--- src/rtl/hazard_ctrl_pkg.sv ---
// Shared definitions for the hazard / interrupt-entry controller:
// FSM encoding, default register address width and the interrupt vector.
package hazard_ctrl_pkg;

    typedef enum logic [1:0] {
        ST_RUN   = 2'd0,
        ST_DRAIN = 2'd1,
        ST_SAVE  = 2'd2,
        ST_JUMP  = 2'd3
    } hz_state_e;

    localparam int          REG_AW_DEF = 3;
    localparam int          DRAIN_W    = 3;
    localparam logic [15:0] INT_VECTOR = 16'h0040;

    // True while an interrupt entry sequence owns the pipeline.
    function automatic logic in_entry(input hz_state_e st);
        return (st != ST_RUN);
    endfunction

endpackage

--- src/rtl/hazard_ctrl_sat_counter.sv ---
// Saturating up-counter with synchronous clear; holds at all-ones.
module sat_counter #(
    parameter int W = 16
) (
    input  logic         clk,
    input  logic         rst_n,
    input  logic         inc,
    input  logic         clear,
    output logic [W-1:0] count
);

    logic [W-1:0] count_r;

    // Count register: clear has priority, increment stops at all-ones.
    always_ff @(posedge clk or negedge rst_n) begin
        if (!rst_n) begin
            count_r <= {W{1'b0}};
        end else if (clear) begin
            count_r <= {W{1'b0}};
        end else if (inc && (count_r != {W{1'b1}})) begin
            count_r <= count_r + {{(W-1){1'b0}}, 1'b1};
        end else begin
            count_r <= count_r;
        end
    end

    assign count = count_r;

endmodule

--- src/rtl/hazard_ctrl.sv ---
// Load-use stall, branch flush and interrupt-entry sequencing for the
// F/D and D/E buffers and the PC register.
module hazard_ctrl
    import hazard_ctrl_pkg::*;
#(
    parameter int REG_AW       = REG_AW_DEF,
    parameter int DRAIN_CYCLES = 3,
    parameter int CNT_W        = 16
) (
    input  logic              clk,
    input  logic              rst_n,
    input  logic [REG_AW-1:0] dec_rs1,
    input  logic [REG_AW-1:0] dec_rs2,
    input  logic              dec_use_rs1,
    input  logic              dec_use_rs2,
    input  logic              de_mem_read,
    input  logic              de_reg_write,
    input  logic [REG_AW-1:0] de_write_add,
    input  logic              ex_branch_taken,
    input  logic              int_req,
    output logic              pc_stall,
    output logic              fd_stall,
    output logic              fd_flush,
    output logic              de_flush,
    output logic              int_save,
    output logic              int_ack,
    output logic [CNT_W-1:0]  stall_count
);

    localparam logic [DRAIN_W-1:0] DRAIN_RELOAD = DRAIN_W'(DRAIN_CYCLES - 1);

    hz_state_e          state_r, next_state_s;
    logic [DRAIN_W-1:0] drain_cnt_r, next_drain_cnt_s;
    logic               int_pending_r, next_pending_s;
    logic               lu_s;
    logic               stall_inc_s;
    logic               pc_stall_s, fd_stall_s, fd_flush_s, de_flush_s;
    logic               int_save_s, int_ack_s;

    assign lu_s = de_mem_read & de_reg_write &
                  ((dec_use_rs1 & (dec_rs1 == de_write_add)) |
                   (dec_use_rs2 & (dec_rs2 == de_write_add)));

    // State, drain counter and pending-interrupt registers.
    always_ff @(posedge clk or negedge rst_n) begin
        if (!rst_n) begin
            state_r       <= ST_RUN;
            drain_cnt_r   <= {DRAIN_W{1'b0}};
            int_pending_r <= 1'b0;
        end else begin
            state_r       <= next_state_s;
            drain_cnt_r   <= next_drain_cnt_s;
            int_pending_r <= next_pending_s;
        end
    end

    // Next-state and strobe decode; a branch always outranks interrupt and stall.
    always_comb begin
        next_state_s     = state_r;
        next_drain_cnt_s = drain_cnt_r;
        next_pending_s   = int_pending_r;
        stall_inc_s      = 1'b0;
        pc_stall_s       = 1'b0;
        fd_stall_s       = 1'b0;
        fd_flush_s       = 1'b0;
        de_flush_s       = 1'b0;
        int_save_s       = 1'b0;
        int_ack_s        = 1'b0;
        case (state_r)
            ST_RUN: begin
                if (ex_branch_taken) begin
                    fd_flush_s     = 1'b1;
                    de_flush_s     = 1'b1;
                    next_pending_s = int_pending_r | int_req;
                end else if (int_req || int_pending_r) begin
                    fd_flush_s       = 1'b1;
                    pc_stall_s       = 1'b1;
                    next_state_s     = ST_DRAIN;
                    next_drain_cnt_s = DRAIN_RELOAD;
                    next_pending_s   = 1'b0;
                end else if (lu_s) begin
                    pc_stall_s  = 1'b1;
                    fd_stall_s  = 1'b1;
                    de_flush_s  = 1'b1;
                    stall_inc_s = 1'b1;
                end else begin
                    next_state_s = ST_RUN;
                end
            end
            ST_DRAIN: begin
                pc_stall_s = 1'b1;
                fd_flush_s = 1'b1;
                // The branch target becomes the return PC, so draining restarts.
                if (ex_branch_taken) begin
                    de_flush_s       = 1'b1;
                    next_drain_cnt_s = DRAIN_RELOAD;
                end else if (drain_cnt_r == {DRAIN_W{1'b0}}) begin
                    next_state_s = ST_SAVE;
                end else begin
                    next_drain_cnt_s = drain_cnt_r - {{(DRAIN_W-1){1'b0}}, 1'b1};
                end
            end
            ST_SAVE: begin
                int_save_s   = 1'b1;
                pc_stall_s   = 1'b1;
                fd_flush_s   = 1'b1;
                next_state_s = ST_JUMP;
            end
            ST_JUMP: begin
                int_ack_s    = 1'b1;
                fd_flush_s   = 1'b1;
                next_state_s = ST_RUN;
            end
            default: begin
                next_state_s = ST_RUN;
            end
        endcase
    end

    // Strobes are forced low for as long as reset is held.
    assign pc_stall = pc_stall_s & rst_n;
    assign fd_stall = fd_stall_s & rst_n;
    assign fd_flush = fd_flush_s & rst_n;
    assign de_flush = de_flush_s & rst_n;
    assign int_save = int_save_s & rst_n & in_entry(state_r);
    assign int_ack  = int_ack_s  & rst_n & in_entry(state_r);

    sat_counter #(
        .W (CNT_W)
    ) u_stall_cnt (
        .clk   (clk),
        .rst_n (rst_n),
        .inc   (stall_inc_s),
        .clear (1'b0),
        .count (stall_count)
    );

endmodule
--- config.mk ---
export PLATFORM = asap7
export DESIGN_NAME = hazard_ctrl
export DESIGN_NICKNAME = d
export VERILOG_FILES = /design/src/rtl/hazard_ctrl_pkg.sv /design/src/rtl/hazard_ctrl_sat_counter.sv /design/src/rtl/hazard_ctrl.sv
export SDC_FILE = /design/constraint.sdc
export NUM_CORES = 1
export LEC_CHECK = 0
export BUFFER_PORTS_ARGS = -buffer_cell BUFx2_ASAP7_75t_R
export CAP_MARGIN = 15
export CORE_ASPECT_RATIO = 0.7
export CORE_UTILIZATION = 50
export CORNER = BC
export CTS_BUF_LIST = BUFx8_ASAP7_75t_R
export DETAILED_ROUTE_END_ITERATION = 8
export GPL_ROUTABILITY_DRIVEN = 0
export PLACE_DENSITY = 0.81
export RECOVER_POWER = 50
export SKIP_LAST_GASP = 1
export SYNTH_ARGS = -nofsm -noshare
export SYNTH_HDL_FRONTEND = slang
export SYNTH_SLANG_ARGS = --single-unit
--- constraint.sdc ---
# times in ps, capacitances in fF
create_clock -name clk -period 565 [get_ports clk]
set_clock_uncertainty 5 [all_clocks]
set_input_delay 28.25 -clock clk [delete_from_list [all_inputs] [get_ports clk]]
set_output_delay 28.25 -clock clk [all_outputs]
set_load 0.5 [all_outputs]
==> flow_metrics.py, run 1 <==
metrics = {
    "status": {
        "status": "finished with violations",
        "violations": "negative hold slack",
    },
    "grt": {
        "grt_overflow_total": 0,
        "grt_max_degree": 29,
        "grt_usage_pct": 6.91,
        "grt_pass1_wl_microns": 610,
        "first_global_vias": 1473,
    },
    "logic_synthesis": {
        "yosysWarnings": 1,
        "avgSynthCellArea_sq_um": 0.145,
        "async_flop_share_pct": 100,
        "syn_area_sq_um": 20.5,
        "synth_area_leader_cell": "DFFASRHQNx1",
        "synth_seq_cells": 22,
        "synth_top_area_share_pct": 40.7,
        "synth_cell_types": 28,
        "synthTopCellsByCount": "23 x INVx1, 22 x DFFASRHQNx1, 11 x AND3x1, 10 x XNOR2x2, 9 x XNOR2x1",
        "yosysMostFrequentCell": "INVx1",
        "postSynth.topFlopCell": "DFFASRHQNx1",
        "yosysSeqAreaShare_pct": 40.7,
        "synth_cells": 141,
        "synth_area_leaders": "DFFASRHQNx1 41%, XNOR2x2 7.8%, XNOR2x1 7.7%, INVx1 4.9%, AND3x1 4.7%",
    },
    "timing": {
        "holdWs_ps": -0.418,
        "hold_violations": 2,
        "timing.fmax_mhz": 4540,
        "period_needed_ps": 220,
        "slew_headroom_pct": 72.5,
        "worst_slew_pin_slew_ps": 88.0,
        "slew_viol_final": 0,
        "finalCritPeriodShare_pct": 39.0,
        "setup-tns-final_ps": 0,
        "rsz0062_at_grt": "no",
        "setup_viol": 0,
    },
    "finish": {
        "multi_input_area_sq_um": 10.3,
        "antenna_cells": 0,
        "regArea_sq_um": 8.34,
        "area_growth_pct": 23.0,
        "nets": 217,
        "fill_cells": 189,
        "layout-drive-gt1-share_pct": 37.9,
    },
    "floorplanning": {
        "die_h_microns": 7.36,
        "initial_utilization_pct": 52.4,
        "die_x_microns": 9.65,
        "die-area_sq_um": 71.0,
        "core_sq_um": 39.1,
        "ios": 39,
        "row_count": 19,
    },
    "routing": {
        "route.vias.total": 1420,
        "drtIter0Drc": 36,
        "wl_microns": 370,
        "drcViolationCount": 0,
        "detail-route-antenna-nets": 0,
        "via_per_inst": 6.02,
        "dr.pass1.iters": 3,
        "wl_per_cell_microns": 1.57,
    },
    "power_and_ir_drop": {
        "ir_worst_vdd_mv": 2.18,
        "totalPowerFinal_w": 0.000183,
        "power.density_mw_per_mm2": 7280,
        "power.leakage_nw": 15.3,
    },
    "setup_path": {
        "worstSetupEndpointType": "flip-flop",
        "ff2ff_path_depth": 5,
        "critPathKind": "flip-flop to flip-flop",
        "required_ps": 581,
        "cp_slowest_cell": "DFFASRHQNx1",
        "worstPathCellList": "OR3x1 > OR2x2 > OR4x1 > AND4x2 > XNOR2x2",
        "r2r-start": "u_stall_cnt.count[8]",
        "rrSetupSlack_ps": 345,
        "cp-start-kind": "flip-flop",
        "r2r_end": "u_stall_cnt.count[9]",
        "worst_path_largest_cell_delay_ps": 53,
        "worstPathArrival_ps": 236,
        "cp_max_fo": 13,
    },
    "placement": {
        "dp_hpwl_microns": 303,
        "portBuffers": 38,
    },
    "clock_tree": {
        "cts-buffers-inserted": 3,
        "cts_setup_buffers": 0,
        "cts-root-buf": "BUFx8",
        "cts.repair.resized": 0,
        "clock_sinks": 22,
        "clk_pin_slew_ps": 12,
        "insertion_delay_ps": 34,
        "cts_tree": "done",
        "clk_path_buf_depth": 2,
        "cts_max_level": 1,
        "cts_hold_buf": 0,
    },
    "flow_run": {
        "max-cap-violations": 0,
    },
    "hold_path": {
        "hp-class": "input port to async pin",
    },
}
[worst max-delay path, delay by kind of cell (launching register included)]
family / cells / cell delay [ps]
AND/OR/NAND/NOR: 4 / 129
XOR/XNOR: 1 / 20
flip-flops: 1 / 53
[where the power goes]
part | internal, W | switching [W] | total [W] | leakage, nW
clock | 0.0000242 | 0.0000172 | 0.0000414 | 0.457
sequential | 0.0000596 | 0.0000135 | 0.0000730 | 2.68
combinational | 0.0000358 | 0.0000332 | 0.0000691 | 12.1
total | 0.000120 | 0.0000639 | 0.000183 | 15.3
[how the worst max path moves through the flow]
| stage | from | endpoint | slack, ps | cells after the start |
|---|---|---|---|---|
| 2_1_floorplan | u_stall_cnt.count[8] | u_stall_cnt.count[7] | 362 | 6 |
| 4_1_cts | u_stall_cnt.count[8] | u_stall_cnt.count[10] | 346 | 5 |
| 3_5_place_dp | u_stall_cnt.count[8] | u_stall_cnt.count[9] | 347 | 5 |
| 3_3_place_gp | u_stall_cnt.count[8] | u_stall_cnt.count[9] | 350 | 5 |
| 5_1_grt | u_stall_cnt.count[8] | u_stall_cnt.count[9] | 341 | 5 |
| 6_report | u_stall_cnt.count[8] | u_stall_cnt.count[9] | 345 | 5 |
[per-stage QoR]
| stage | worst slack, ps | instances | utilization, % | area [sq um] | hold WS (ps) |
|---|---|---|---|---|---|
| global route | 341 | 236 | 64.5 | 25.2 | 1.91 |
| global placement | 350 | 233 | 63.2 | 24.7 | 35.2 |
| detailed placement | 347 | 233 | 63.2 | 24.7 | 35.4 |
| floorplan | 362 | 162 | - | 21.4 | 6.35 |
| finish | 345 | 236 | 64.5 | 25.2 | -0.418 |
| CTS | 346 | 236 | 64.5 | 25.2 | 1.76 |
[registers in the layout, summed over array words and instances (netlist names)]
register and cells:
u_stall_cnt.count 16, state_r 2, int_pending_r 1, drain_cnt_r 3
[kinds of logic after synthesis]
group | Yosys count | synth area share [%]
AOI/OAI and AO/OA | 20 | 10.2
other | 1 | 0.214
buffers and inverters | 30 | 8.68
and+or+nand+nor | 48 | 23.9
xor gates and xnor gates | 20 | 16.3
DFF | 22 | 40.7
[layer usage]
layer / GRT usage, % / routed length [microns]
M7: 0 / 0
M4: 2.56 / 28
M3: 14.6 / 187
M5: 3.47 / 30
M2: 13.3 / 124
M6: 0 / 0
[layout by cell type, fill, tap and decap left out, drive strengths merged]
| master | instances |
|---|---|
| AND5 | 1 |
| DFFASRHQN | 22 |
| XNOR2 | 19 |
| TIEHI | 22 |
| NOR2 | 8 |
| OR4 | 2 |
| BUF | 41 |
| OR5 | 1 |
| OR2 | 1 |
| AND3 | 11 |
| AND2 | 4 |
| AOI21 | 5 |
| OA211 | 2 |
| AO21 | 7 |
| XOR2 | 1 |
| OA21 | 5 |
| NAND2 | 2 |
| OR3 | 4 |
| AOI22 | 1 |
| NOR3 | 1 |
| AND4 | 12 |
| NAND3 | 1 |
| INV | 25 |
[final cells by class]
cell class,count,area share [%]
timing repair buffer,38,11.0
sequential,22,33.1
tie,22,3.82
inverter,25,4.63
multi-input combinational,88,41.0
tap,38,4.40
clock buffer,3,2.08
Power figures use the tool's default switching activity.
==> run 2: changes to the inputs <==
--- a/config.mk
+++ b/config.mk
@@ -13,7 +13,7 @@
 export CTS_BUF_LIST = BUFx8_ASAP7_75t_R
 export DETAILED_ROUTE_END_ITERATION = 8
 export GPL_ROUTABILITY_DRIVEN = 0
-export PLACE_DENSITY = 0.81
+export PLACE_DENSITY = 0.84
 export RECOVER_POWER = 50
 export SKIP_LAST_GASP = 1
 export SYNTH_ARGS = -nofsm -noshare
==> constraint.sdc (replaced) <==
# times in ps, capacitances in fF
create_clock -name clk -period 200 [get_ports clk]
set_clock_uncertainty 5 [all_clocks]
set_input_delay 10 -clock clk [delete_from_list [all_inputs] [get_ports clk]]
set_output_delay 10 -clock clk [all_outputs]
set_load 0.5 [all_outputs]
==> run 2 against run 1 <==
Net effect: the run now ends clean; worst setup slack got worse by 340 ps; utilization increased by 5.0 points; fmax increased by 12%; highest routed layer unchanged.
==> flow_metrics.py, run 2 (synthesis results as in run 1) <==
metrics = {
    "status": {
        "status": "completed",
    },
    "timing": {
        "slew_headroom_pct": 84.7,
        "hold_violations": 0,
        "setup_viol": 0,
        "rsz0062_at_grt": "yes",
        "slew_viol_final": 0,
        "holdWs_ps": 2.80,
        "setup_ws_ps": 3.52,
        "setup-tns-final_ps": 0,
        "worst_slew_pin_slew_ps": 49.0,
        "period_needed_ps": 196,
        "finalCritPeriodShare_pct": 98.2,
        "timing.fmax_mhz": 5090,
    },
    "floorplanning": {
        "initial_utilization_pct": 52.4,
        "core_sq_um": 39.1,
        "row_count": 19,
        "ios": 39,
        "die_h_microns": 7.36,
        "die_x_microns": 9.65,
        "die-area_sq_um": 71.0,
    },
    "routing": {
        "drcViolationCount": 0,
        "wl_per_cell_microns": 1.36,
        "dr.pass1.iters": 3,
        "wl_microns": 352,
        "via_per_inst": 5.75,
        "route.vias.total": 1490,
        "detail-route-antenna-nets": 0,
        "drtIter0Drc": 35,
    },
    "power_and_ir_drop": {
        "power.leakage_nw": 17.4,
        "totalPowerFinal_w": 0.000539,
        "power.density_mw_per_mm2": 19800,
        "ir_worst_vdd_mv": 4.99,
    },
    "grt": {
        "first_global_vias": 1451,
        "grt_max_degree": 16,
        "grt_usage_pct": 6.82,
        "grt_overflow_total": 0,
        "grt_pass1_wl_microns": 612,
    },
    "finish": {
        "largest_reg_flops": 16,
        "antenna_cells": 0,
        "area_growth_pct": 32.5,
        "layout-drive-gt1-share_pct": 45.2,
        "nets": 240,
        "final_cell_mix": "44 x BUFx2, 22 x INVx1, 22 x DFFASRHQNx1, 22 x TIEHIx1, 17 x BUFx3",
        "layout_commonest_cell": "BUFx2",
    },
    "placement": {
        "portBuffers": 38,
        "dp_hpwl_microns": 305,
        "preCtsSetupSlack_ps": 5.46,
    },
    "flow_run": {
        "max-cap-violations": 0,
    },
    "setup_path": {
        "cp-start-kind": "flip-flop",
        "worstSetupEndpointType": "flip-flop",
        "cp_max_fo": 8,
        "required_ps": 215,
        "ff2ff_path_depth": 5,
        "critPathKind": "flip-flop to flip-flop",
        "worstPathArrival_ps": 212,
    },
    "clock_tree": {
        "cts_tree": "done",
        "cts_max_level": 1,
        "cts-root-buf": "BUFx8",
        "clk_path_buf_depth": 2,
        "cts_setup_buffers": 0,
        "insertion_delay_ps": 34,
        "clock_sinks": 22,
        "clk_pin_slew_ps": 12,
        "cts-buffers-inserted": 3,
    },
    "hold_path": {
        "hp-class": "input port to flip-flop",
        "hold_depth": 4,
    },
}
-- run 2: timing repair --
item | in CTS | in global routing
gates resized for setup | 0 | 2
setup endpoints to repair | 0 | 7
hold buffers | 3 | 0
hold endpoints to repair | 7 | 0
-- run 2: layout make-up --
type                            count  area, sq um
Clock buffer                        3        0.525
Fill cell                         215         11.9
Inverter                           25         1.18
Multi-Input combinational cell     88         10.3
Sequential cell                    22         8.34
Tap cell                           38         1.11
Tie cell                           22        0.962
Timing Repair Buffer               61         4.69
-- run 2: final timing paths --
path	from	endpoint	slack (ps)
worst max register to register	u_stall_cnt.count[0]	u_stall_cnt.count[6]	4
worst max-delay path	u_stall_cnt.count[0]	u_stall_cnt.count[6]	4
worst min-delay path	ex_branch_taken	drain_cnt_r[0]	3
worst min register to register	drain_cnt_r[2]	drain_cnt_r[2]	37
max in group asynchronous	rst_n	u_stall_cnt.count[8]	156
min in group asynchronous	rst_n	u_stall_cnt.count[11]	11
-- run 2: critical path, stage by stage, from the launching register on --
cell and delay (ps):
DFFASRHQNx1 44, OR5x1 44, OR4x2 42, BUFx3 21
AND4x2 17, XNOR2x1 8
-- run 2: where the power goes --
| group | switching, W | internal [W] |
|---|---|---|
| Combinational | 0.000115 | 0.000118 |
| Clock | 0.0000482 | 0.0000682 |
| Sequential | 0.0000209 | 0.000168 |
-- run 2: stage by stage --
step,cells,cell area (sq um),util (%)
finish,259,27.1,69.5
global route,259,27.1,69.5
CTS,259,27.2,69.5
detailed placement,253,26.4,67.6
global placement,253,26.4,67.6
floorplan,162,21.4,-
-- run 2: metal layers --
| layer | vias up | track usage, % | routed length, microns | share of wire [%] |
|---|---|---|---|---|
| M7 | - | 0 | 0 | 0 |
| M6 | 0 | 0 | 0 | 0 |
| M5 | 0 | 2.70 | 26 | 7.4 |
| M4 | 34 | 2.92 | 37 | 11 |
| M3 | 96 | 13.1 | 160 | 45 |
| M2 | 770 | 14.9 | 128 | 36 |
| M1 | 590 | - | - | - |
==> run 3: changes to the inputs <==
--- a/config.mk
+++ b/config.mk
@@ -7,7 +7,7 @@
 export LEC_CHECK = 0
 export BUFFER_PORTS_ARGS = -buffer_cell BUFx2_ASAP7_75t_R
 export CAP_MARGIN = 15
-export CORE_ASPECT_RATIO = 0.7
+export CORE_ASPECT_RATIO = 1.2
 export CORE_UTILIZATION = 50
 export CORNER = BC
 export CTS_BUF_LIST = BUFx8_ASAP7_75t_R
==> run 3 against run 2 <==
Net effect: clock power grew 23%; cell area rose by 1.6%; total power increased by 5.2%; fmax increased by 1.7%; wire length is 12% higher; hold slack better by 0.68 ps; worst setup slack gained 3.3 ps; combinational power barely moved; cell count is 4.6% higher; sequential power hardly changed; via count down 0.34%; largest power group unchanged.
==> flow_metrics.py, run 3 (synthesis results as in run 1) <==
metrics = {
    "clock_tree": {
        "cts_setup_buffers": 0,
        "clk_pin_slew_ps": 12,
        "cts_tree": "done",
        "cts-root-buf": "BUFx8",
        "cts-buffers-inserted": 3,
        "cts_max_level": 1,
        "clock_sinks": 22,
        "insertion_delay_ps": 34,
        "clk_path_buf_depth": 2,
    },
    "routing": {
        "via_per_inst": 5.48,
        "wl_microns": 395,
        "route.vias.total": 1485,
        "dr.pass1.iters": 2,
        "wl_per_cell_microns": 1.46,
        "detail-route-antenna-nets": 0,
        "drcViolationCount": 0,
        "drtIter0Drc": 6,
    },
    "finish": {
        "layout-drive-gt1-share_pct": 45.2,
        "final_cell_mix": "45 x BUFx2, 22 x INVx1, 22 x DFFASRHQNx1, 22 x TIEHIx1, 15 x BUFx3",
        "layout_commonest_cell": "BUFx2",
        "final_util_pct": 70.7,
        "fin_cells": 271,
        "antenna_cells": 0,
        "nets": 239,
        "largest_reg_flops": 16,
        "area_growth_pct": 34.6,
    },
    "placement": {
        "preCtsSetupSlack_ps": 5.16,
        "placedCellCount": 264,
        "portBuffers": 38,
        "dp_hpwl_microns": 331,
    },
    "grt": {
        "grt_usage_pct": 7.43,
        "grt_overflow_total": 0,
        "grt_max_degree": 21,
        "first_global_vias": 1602,
        "grt_pass1_wl_microns": 668,
    },
    "timing": {
        "rsz0062_at_grt": "no",
        "finalCritPeriodShare_pct": 96.6,
        "slew_headroom_pct": 79.8,
        "period_needed_ps": 193,
        "hold_violations": 0,
        "worst_slew_pin_slew_ps": 64.6,
        "setup_ws_ps": 6.83,
        "slew_viol_final": 0,
        "timing.fmax_mhz": 5180,
        "setup_viol": 0,
        "setup-tns-final_ps": 0,
    },
    "floorplanning": {
        "ios": 39,
        "initial_utilization_pct": 52.5,
        "die-area_sq_um": 70.7,
        "die_x_microns": 7.84,
        "die_h_microns": 9.01,
        "core_sq_um": 39.0,
        "row_count": 25,
    },
    "setup_path": {
        "worstSetupEndpointType": "flip-flop",
        "required_ps": 216,
        "cp-start-kind": "flip-flop",
        "rrSetupSlack_ps": 7,
        "cp_max_fo": 3,
        "critPathKind": "flip-flop to flip-flop",
        "ff2ff_path_depth": 5,
        "worst-path-stages": 5,
        "worstPathArrival_ps": 209,
        "worst_path_largest_cell_delay_ps": 44,
        "cp-endpoint": "u_stall_cnt.count[14]",
        "r2r-start": "u_stall_cnt.count[0]",
        "r2r_end": "u_stall_cnt.count[14]",
        "worstPathCellList": "OR5x1 > INVx2 > AND4x1 > AND3x2 > XNOR2x2",
        "crit_start": "u_stall_cnt.count[0]",
        "cp_slowest_cell": "OR5x1",
        "cp_top_family": "simple AND/OR/NAND/NOR gates",
        "crit_buf_inv": 1,
    },
    "status": {
        "status": "completed",
    },
    "power_and_ir_drop": {
        "power.density_mw_per_mm2": 20500,
        "power.leakage_nw": 17.4,
        "ir_worst_vdd_mv": 10.7,
    },
    "flow_run": {
        "max-cap-violations": 0,
    },
    "hold_path": {
        "hp-class": "input port to flip-flop",
    },
}
## run 3: layout make-up
class	count	area [sq um]
multi-input cells	88	10.3
fillers	187	11.4
clock buffers	4	0.700
inverters	25	1.18
well taps	50	1.46
flip-flops and latches	22	8.34
tie cells	22	0.962
repair buffers	60	4.59
## run 3: tightest hold or removal path, stage by stage
cell	delay (ps)
BUFx2	14
INVx5	6
AND4x2	12
AO21x1	12
## run 3: how the worst min path moves through the flow
stage / endpoint / startpoint / slack, ps / cells past startpoint
global route: drain_cnt_r[0] / ex_branch_taken / 3 / 4
finish: drain_cnt_r[0] / ex_branch_taken / 3 / 4
floorplan: drain_cnt_r[0] / rst_n / -12 / 0
global placement: int_pending_r / rst_n / 10 / 1
CTS: drain_cnt_r[0] / ex_branch_taken / 3 / 4
detailed placement: int_pending_r / rst_n / 10 / 1
## run 3: per-stage QoR
stage	cell area (sq um)	hold WS, ps	total power [W]
2_1_floorplan	21.4	-11.9	0.000377
3_3_place_gp	26.7	10.4	0.000419
3_5_place_dp	26.7	10.3	0.000425
4_1_cts	27.6	3.10	0.000568
5_1_grt	27.6	3.44	0.000583
6_report	27.6	3.48	0.000567
## run 3: repair_timing
item,4_1_cts,5_1_grt
resized for setup,0,2
endpoints found under the setup margin,0,1
endpoints found under the hold margin,20,0
hold buffers,3,0
## run 3: metal layers
layer	GRT usage, %	wire length [microns]	vias up
M1	-	-	590
M2	12.6	117	800
M3	17.2	219	76
M4	3.03	40	19
M5	3.03	18	0
M6	0	0	0
M7	0	0	-
## run 3: where the power goes
| group | leakage [nW] | switching, W | internal [W] |
|---|---|---|---|
| clock network | 0.609 | 0.0000522 | 0.0000904 |
| registers | 2.68 | 0.0000222 | 0.000168 |
| logic | 14.2 | 0.000116 | 0.000117 |
| total | 17.4 | 0.000191 | 0.000376 |
